<file path="src/rtl/ann_pkg.sv">
// Shared types and helpers for the parallel-lane neuron: FSM states, default
// result widths and the saturating accumulate used by the MAC datapath.
package ann_pkg;

   typedef enum logic [0:0] {
      IDLE = 1'b0,
      MAC  = 1'b1
   } state_e;

   localparam int ACC_W_DEF = 21;
   localparam int FRAC_DEF  = 9;

   typedef logic signed [63:0] wide_t;

   typedef struct packed {
      wide_t val;
      logic  clamp;
   } sat_t;

   // Add at 64-bit width, then clamp into the signed acc_w-bit range.
   function automatic sat_t sat_add(input wide_t acc, input wide_t sum, input int acc_w);
      wide_t s_v;
      wide_t hi_v;
      wide_t lo_v;
      sat_t  r_v;
      s_v  = acc + sum;
      hi_v = (64'sd1 <<< (acc_w - 1)) - 64'sd1;
      lo_v = -hi_v - 64'sd1;
      if (s_v > hi_v) begin
         r_v.val   = hi_v;
         r_v.clamp = 1'b1;
      end else if (s_v < lo_v) begin
         r_v.val   = lo_v;
         r_v.clamp = 1'b1;
      end else begin
         r_v.val   = s_v;
         r_v.clamp = 1'b0;
      end
      return r_v;
   endfunction

endpackage

</file>
<file path="src/rtl/ann_neuron_par_if.sv">
// Sequencer-facing bundle of the neuron: vectors and start in, results and
// status out. The master side is the layer sequencer / next-layer buffer.
interface ann_neuron_par_if #(
   parameter int N     = 62,
   parameter int W     = 8,
   parameter int ACC_W = 21
);
   logic                    start;
   logic signed [W-1:0]     bias;
   logic [0:W*N-1]          in_vec;
   logic [0:W*N-1]          wt_vec;
   logic                    relu_en;
   logic                    busy;
   logic                    done;
   logic signed [ACC_W-1:0] result_raw;
   logic signed [ACC_W-1:0] result_shifted;
   logic                    ovf;

   modport master (
      output start, bias, in_vec, wt_vec, relu_en,
      input  busy, done, result_raw, result_shifted, ovf
   );

   modport slave (
      input  start, bias, in_vec, wt_vec, relu_en,
      output busy, done, result_raw, result_shifted, ovf
   );
endinterface

</file>
<file path="src/rtl/ann_mac_lane.sv">
// One signed W x W multiplier lane; a lane past the end of the vector
// contributes zero so the last partial group needs no special casing.
module ann_mac_lane #(
   parameter int W = 8
) (
   input  logic signed [W-1:0]   a_i,
   input  logic signed [W-1:0]   b_i,
   input  logic                  valid_i,
   output logic signed [2*W-1:0] prod_o
);

   always_comb begin
      if (valid_i) begin
         prod_o = a_i * b_i;
      end else begin
         prod_o = {(2*W){1'b0}};
      end
   end

endmodule

</file>
<file path="src/rtl/ann_neuron_par.sv">
// Multi-lane neuron: bias + sum(in[i]*wt[i]) with LANES products per clock,
// saturating accumulation, optional ReLU and a fixed-point shifted copy.
module ann_neuron_par
   import ann_pkg::*;
#(
   parameter int N     = 62,
   parameter int W     = 8,
   parameter int LANES = 2,
   parameter int ACC_W = ACC_W_DEF,
   parameter int FRAC  = FRAC_DEF
) (
   input logic              clk,
   input logic              rst,
   ann_neuron_par_if.slave  bus
);

   localparam int SUM_W = 2*W + $clog2(LANES);
   localparam int IDX_W = $clog2(N + LANES) + 1;

   state_e                  state_q;
   logic [IDX_W-1:0]        idx_q;
   logic signed [ACC_W-1:0] acc_q;
   logic [0:W*N-1]          in_q;
   logic [0:W*N-1]          wt_q;
   logic                    relu_q;
   logic                    ovf_int_q;
   logic                    busy_q;
   logic                    done_q;
   logic                    ovf_q;
   logic signed [ACC_W-1:0] result_raw_q;
   logic signed [ACC_W-1:0] result_shifted_q;

   logic signed [2*W-1:0]   prod_s [LANES];
   logic signed [SUM_W-1:0] sum_s;
   sat_t                    sat_s;
   logic signed [ACC_W-1:0] acc_d;
   logic signed [ACC_W-1:0] raw_d;
   logic                    last_s;

   for (genvar l = 0; l < LANES; l++) begin : g_lane
      logic [IDX_W-1:0] eidx_s;
      logic             valid_s;

      // Element index for this lane; out-of-range lanes read element 0 and are gated off.
      always_comb begin
         if (int'(idx_q) + l < N) begin
            valid_s = 1'b1;
            eidx_s  = idx_q + IDX_W'(l);
         end else begin
            valid_s = 1'b0;
            eidx_s  = {IDX_W{1'b0}};
         end
      end

      ann_mac_lane #(.W(W)) u_lane (
         .a_i     (in_q[W*eidx_s +: W]),
         .b_i     (wt_q[W*eidx_s +: W]),
         .valid_i (valid_s),
         .prod_o  (prod_s[l])
      );
   end

   // Full-width lane sum, saturating add and the ReLU'd final value.
   always_comb begin
      sum_s = {SUM_W{1'b0}};
      for (int l = 0; l < LANES; l++) begin
         sum_s = sum_s + SUM_W'(prod_s[l]);
      end
      sat_s  = sat_add(wide_t'(acc_q), wide_t'(sum_s), ACC_W);
      acc_d  = sat_s.val[ACC_W-1:0];
      last_s = (int'(idx_q) + LANES >= N);
      if (relu_q && acc_d[ACC_W-1]) begin
         raw_d = {ACC_W{1'b0}};
      end else begin
         raw_d = acc_d;
      end
   end

   // Control FSM, accumulator and registered outputs.
   always_ff @(posedge clk or posedge rst) begin
      if (rst) begin
         state_q          <= IDLE;
         idx_q            <= {IDX_W{1'b0}};
         acc_q            <= {ACC_W{1'b0}};
         in_q             <= {(W*N){1'b0}};
         wt_q             <= {(W*N){1'b0}};
         relu_q           <= 1'b0;
         ovf_int_q        <= 1'b0;
         busy_q           <= 1'b0;
         done_q           <= 1'b0;
         ovf_q            <= 1'b0;
         result_raw_q     <= {ACC_W{1'b0}};
         result_shifted_q <= {ACC_W{1'b0}};
      end else begin
         done_q <= 1'b0;
         case (state_q)
            IDLE: begin
               if (bus.start) begin
                  in_q      <= bus.in_vec;
                  wt_q      <= bus.wt_vec;
                  relu_q    <= bus.relu_en;
                  acc_q     <= ACC_W'(bus.bias);
                  idx_q     <= {IDX_W{1'b0}};
                  ovf_int_q <= 1'b0;
                  busy_q    <= 1'b1;
                  state_q   <= MAC;
               end
            end
            MAC: begin
               acc_q     <= acc_d;
               ovf_int_q <= ovf_int_q | sat_s.clamp;
               idx_q     <= idx_q + IDX_W'(LANES);
               if (last_s) begin
                  state_q          <= IDLE;
                  busy_q           <= 1'b0;
                  done_q           <= 1'b1;
                  result_raw_q     <= raw_d;
                  result_shifted_q <= raw_d >>> FRAC;
                  ovf_q            <= ovf_int_q | sat_s.clamp;
               end
            end
            default: begin
               state_q <= IDLE;
               busy_q  <= 1'b0;
            end
         endcase
      end
   end

   assign bus.busy           = busy_q;
   assign bus.done           = done_q;
   assign bus.ovf            = ovf_q;
   assign bus.result_raw     = result_raw_q;
   assign bus.result_shifted = result_shifted_q;

endmodule

</file>
<file path="src/flat_wrapper.sv">
// flat-port wrapper written by rule: the top's interface ports become plain ports
module ann_neuron_par_flat import ann_pkg::*;
#(
   parameter int N     = 62,
   parameter int W     = 8,
   parameter int LANES = 2,
   parameter int ACC_W = ACC_W_DEF,
   parameter int FRAC  = FRAC_DEF
)
  (clk, rst, bus_start, bus_bias, bus_in_vec, bus_wt_vec, bus_relu_en, bus_busy, bus_done, bus_result_raw, bus_result_shifted, bus_ovf);
  ann_neuron_par_if #(.N(N), .W(W), .ACC_W(ACC_W)) bus_i ();
  input logic clk;
  input logic rst;
  input wire logic [$bits(bus_i.start)-1:0] bus_start;
  input wire logic [$bits(bus_i.bias)-1:0] bus_bias;
  input wire logic [$bits(bus_i.in_vec)-1:0] bus_in_vec;
  input wire logic [$bits(bus_i.wt_vec)-1:0] bus_wt_vec;
  input wire logic [$bits(bus_i.relu_en)-1:0] bus_relu_en;
  output wire logic [$bits(bus_i.busy)-1:0] bus_busy;
  output wire logic [$bits(bus_i.done)-1:0] bus_done;
  output wire logic [$bits(bus_i.result_raw)-1:0] bus_result_raw;
  output wire logic [$bits(bus_i.result_shifted)-1:0] bus_result_shifted;
  output wire logic [$bits(bus_i.ovf)-1:0] bus_ovf;
  assign bus_i.start = bus_start;
  assign bus_i.bias = bus_bias;
  assign bus_i.in_vec = bus_in_vec;
  assign bus_i.wt_vec = bus_wt_vec;
  assign bus_i.relu_en = bus_relu_en;
  assign bus_busy = bus_i.busy;
  assign bus_done = bus_i.done;
  assign bus_result_raw = bus_i.result_raw;
  assign bus_result_shifted = bus_i.result_shifted;
  assign bus_ovf = bus_i.ovf;
  ann_neuron_par #(.N(N), .W(W), .LANES(LANES), .ACC_W(ACC_W), .FRAC(FRAC)) u_core (.clk(clk), .rst(rst), .bus(bus_i));
endmodule
</file>
<file path="config.mk">
export PLATFORM = ihp-sg13g2
export DESIGN_NAME = ann_neuron_par_flat
export DESIGN_NICKNAME = d
export VERILOG_FILES = /design/src/rtl/ann_pkg.sv /design/src/rtl/ann_neuron_par_if.sv /design/src/rtl/ann_mac_lane.sv /design/src/rtl/ann_neuron_par.sv /design/src/flat_wrapper.sv
export SDC_FILE = /design/constraint.sdc
export NUM_CORES = 2
export LEC_CHECK = 0
export BUFFER_PORTS_ARGS = -buffer_cell sg13g2_buf_4
export CORE_UTILIZATION = 52
export DETAILED_ROUTE_END_ITERATION = 10
export PLACE_DENSITY = 0.86
export SLEW_MARGIN = 20
export SYNTH_ARGS = -nofsm -noshare
export SYNTH_HDL_FRONTEND = slang
export SYNTH_SLANG_ARGS = --single-unit
</file>
<file path="constraint.sdc">
create_clock -name clk -period 19 [get_ports clk]
set_input_delay 0.95 -clock clk [delete_from_list [all_inputs] [get_ports clk]]
set_output_delay 0.95 -clock clk [all_outputs]
set_load 0.05 [all_outputs]
</file>
==> impl_metrics.yaml <==
status:
  outcome: "complete, but fails checks"
  violations: "max-fanout violations"
worst_setup_path:
  slowest_delay_ps: 370
  critPathLaunchType: "flop"
  cp_common_cell: "buf_1"
  crit_slowest_cell: "nand4_1"
  path_class: "reg -> reg"
  path_max_fanout: 8
  end_kind: "flop"
  critPathArrivalTime_ps: 8750
  cp.required_ps: 19280
clocking:
  cts-resized-gates: 0
  clk_pin_slew_ps: 20
  h-tree-depth: 5
  clock_latency_ps: 430
  ctsHoldBuffers: 0
  numCtsBuffers: 181
  cts_setup_buffers: 0
  cts.sinks: 1046
  cts_buffer_depth: 4
  tritoncts: "done"
  cts_root_buf: "buf_16"
route:
  wl_metal3_um: 158600
  firstDrtPassIters: 6
  drt-vias-per-instance: 7.769
  remaining_drc_errors: 0
  wl_per_cell_um: 49.61
  detail-route-antenna-nets: 0
  drt-metal2-wl_um: 153600
  drt-total-wl_um: 361200
  vias: 56558
  highest-signal-layer: "Metal5"
  drtIter0Drc: 6569
  dr_wl_metal4_um: 43020
placement:
  place.gp.congestion: 0.6512
  numPortBuffers: 1048
  dp_hpwl_um: 295300
  placed_area_um2: 123400
yosys:
  syn-num-nets: 6990
  syn_area_per_cell_um2: 18.39
  yosysSeqAreaShare: 0.4654
  syn_area_um2: 110100
  synth.largest_area_cell: "dfrbpq_1"
  syn_inst: 5986
  synth.top_cell.area_share: 0.4654
  yosysUniqueCellTypes: 40
  ys_warn_count: 1
  ys_top_cells_by_area: "dfrbpq_1 (47%), mux2_1 (18%), o21ai_1 (3.7%)"
  ys_ff_latch: 1046
  yosys_most_used_dff: "dfrbpq_1"
timing:
  setup_tns_ps: 0
  hold_viol_final: 0
  slew_headroom: 0.5591
  rsz0062_at_grt: "no"
  timing.fmax_mhz: 118.1
  layout_worst_path_cycle_share: 0.4458
  finalCriticalPeriod_ps: 8470
  skew_ps: 23.26
  finalSetupViolations: 0
  drv_fanout: 1
  slew_violations: 0
  tightest_slew_ps: 1105
final_layout:
  drive_above_1_share: 0.1748
  final_nets: 8277
  fin_area_um2: 131900
  area_growth_syn_to_layout_pct: 19.82
  nFillCells: 9372
floorplanning:
  floorplan.io_pins: 1049
  die_y_um: 495.1
  rows: 121
  initial_core_util: 0.5235
  design.die.area_um2: 245200
  die_width_um: 495.1
  core_area_um2: 210300
  tap_cells: 0
grt:
  grt_max_degree: 17
  grt_first_pass_wirelength_um: 489200
  overflow: 0
  grt_usage: 0.1823
  grt_pass1_vias: 53250
  grt_antenna_before_repair: 3
hold_path:
  min_path_type: "reg -> reg"
run:
  drv_cap: 0
## cell usage in the layout (no fill, tap or decap), types with 18 or more instances in the layout
master       n
o21ai_1    446
dfrbpq_1  1046
nand4_1     78
nor2b_1     58
or4_1       18
buf_16     186
nor3_1     101
inv_1      158
mux2_1    1074
nand3b_1    32
a21oi_1    291
nor4_1      33
a221oi_1   168
buf_1      703
a21o_1      94
nand2b_1    85
nand3_1    207
a22oi_1    145
buf_4     1048
nand2_1    483
and2_1      91
and3_1      34
xnor2_1    184
mux4_1      42
or2_1       41
or3_1       40
and4_1      33
xor2_1      64
nor2_1     257
## logic make-up after synthesis
logic type,share of synthesized area
and+or+nand+nor,0.1298
AOI/OAI and AO/OA,0.1093
muxes,0.1915
DFF,0.4654
buffers and inverters,0.07120
xor gates and xnor gates,0.03270
## area by class of cell
type                            instances  area [µm²]  share of cell area
Sequential cell                      1046       51240              0.3884
Clock inverter                          1       5.443          0.00004126
Antenna cell                            2       10.89          0.00008252
Clock buffer                          187        8461             0.06413
Inverter                              159       869.1            0.006588
Multi-Input combinational cell       4134       51020              0.3867
Timing Repair Buffer                 1751       20310              0.1540
## Yosys cell counts, types with 32 or more instances
| master | instances |
|---|---|
| mux2_1 | 1074 |
| dfrbpq_1 | 1046 |
| nand2_1 | 483 |
| o21ai_1 | 446 |
| buf_1 | 323 |
| a21oi_1 | 291 |
| nor2_1 | 257 |
| nand3_1 | 207 |
| xnor2_1 | 184 |
| a221oi_1 | 168 |
| inv_1 | 157 |
| buf_2 | 146 |
| a22oi_1 | 145 |
| buf_4 | 111 |
| nor3_1 | 101 |
| a21o_1 | 94 |
| and2_1 | 91 |
| nand2b_1 | 85 |
| nand4_1 | 78 |
| xor2_1 | 64 |
| buf_8 | 62 |
| nor2b_1 | 58 |
| mux4_1 | 42 |
| or2_1 | 41 |
| or3_1 | 40 |
| and3_1 | 34 |
| and4_1 | 33 |
| nor4_1 | 33 |
| nand3b_1 | 32 |
## state kept, by name (all words and copies together) (netlist names)
signal / cells
u_core.wt_q: 496
u_core.bus.result_shifted: 12
u_core.bus.ovf: 1
u_core.bus.done: 1
u_core.bus.result_raw: 9
u_core.ovf_int_q: 1
u_core.idx_q: 6
u_core.state_q: 1
u_core.in_q: 496
u_core.acc_q: 21
u_core.relu_q: 1
u_core.bus.busy: 1
## critical path: cells and delay by family, from the launching register on
family          cells  cell delay [ps]
simple gates       13             2500
xor+xnor            5              850
flops               1              230
buf+inv            13             2540
compound gates     14             2250
## metrics by stage
| stage | cells | hold WS (ps) | worst slack, ps | utilization |
|---|---|---|---|---|
| 2_1_floorplan | 5986 | 278.4 | 333.0 | - |
| 3_3_place_gp | 7090 | 276.1 | 11230 | 0.5869 |
| 4_1_cts | 7278 | 287.1 | 10810 | 0.6272 |
| 6_report | 7280 | 286.0 | 10530 | 0.6272 |
| 5_1_grt | 7279 | 296.6 | 9984 | 0.6272 |
| 3_5_place_dp | 7090 | 279.2 | 10900 | 0.5869 |
## final timing paths
check                           slack (ps)                        start                              endpoint  cells past startpoint
max in group asynchronous            15470                          rst          u_core.in_q[467]$_DFFE_PP0P_                     12
min in group asynchronous             1070                          rst          u_core.wt_q[368]$_DFFE_PP0P_                      3
worst min-delay path                   290   u_core.bus.ovf$_DFFE_PP0P_            u_core.bus.ovf$_DFFE_PP0P_                      2
worst max-delay path                 10530  u_core.idx_q[5]$_DFFE_PP0P_  u_core.bus.result_raw[1]$_DFFE_PP0P_                     45
worst max register to register       10530  u_core.idx_q[5]$_DFFE_PP0P_  u_core.bus.result_raw[1]$_DFFE_PP0P_                     45
worst min register to register         290   u_core.bus.ovf$_DFFE_PP0P_            u_core.bus.ovf$_DFFE_PP0P_                      2
## metal layers
layer	vias to the layer above	global-route usage
Metal4	360	0.03588
Metal1	24640	-
Metal3	4599	0.2918
Metal2	26959	0.4066
Metal5	-	0.006590
Power is not shown: default switching activity piles up to over one toggle a cycle in this logic, so the estimate is an artifact.
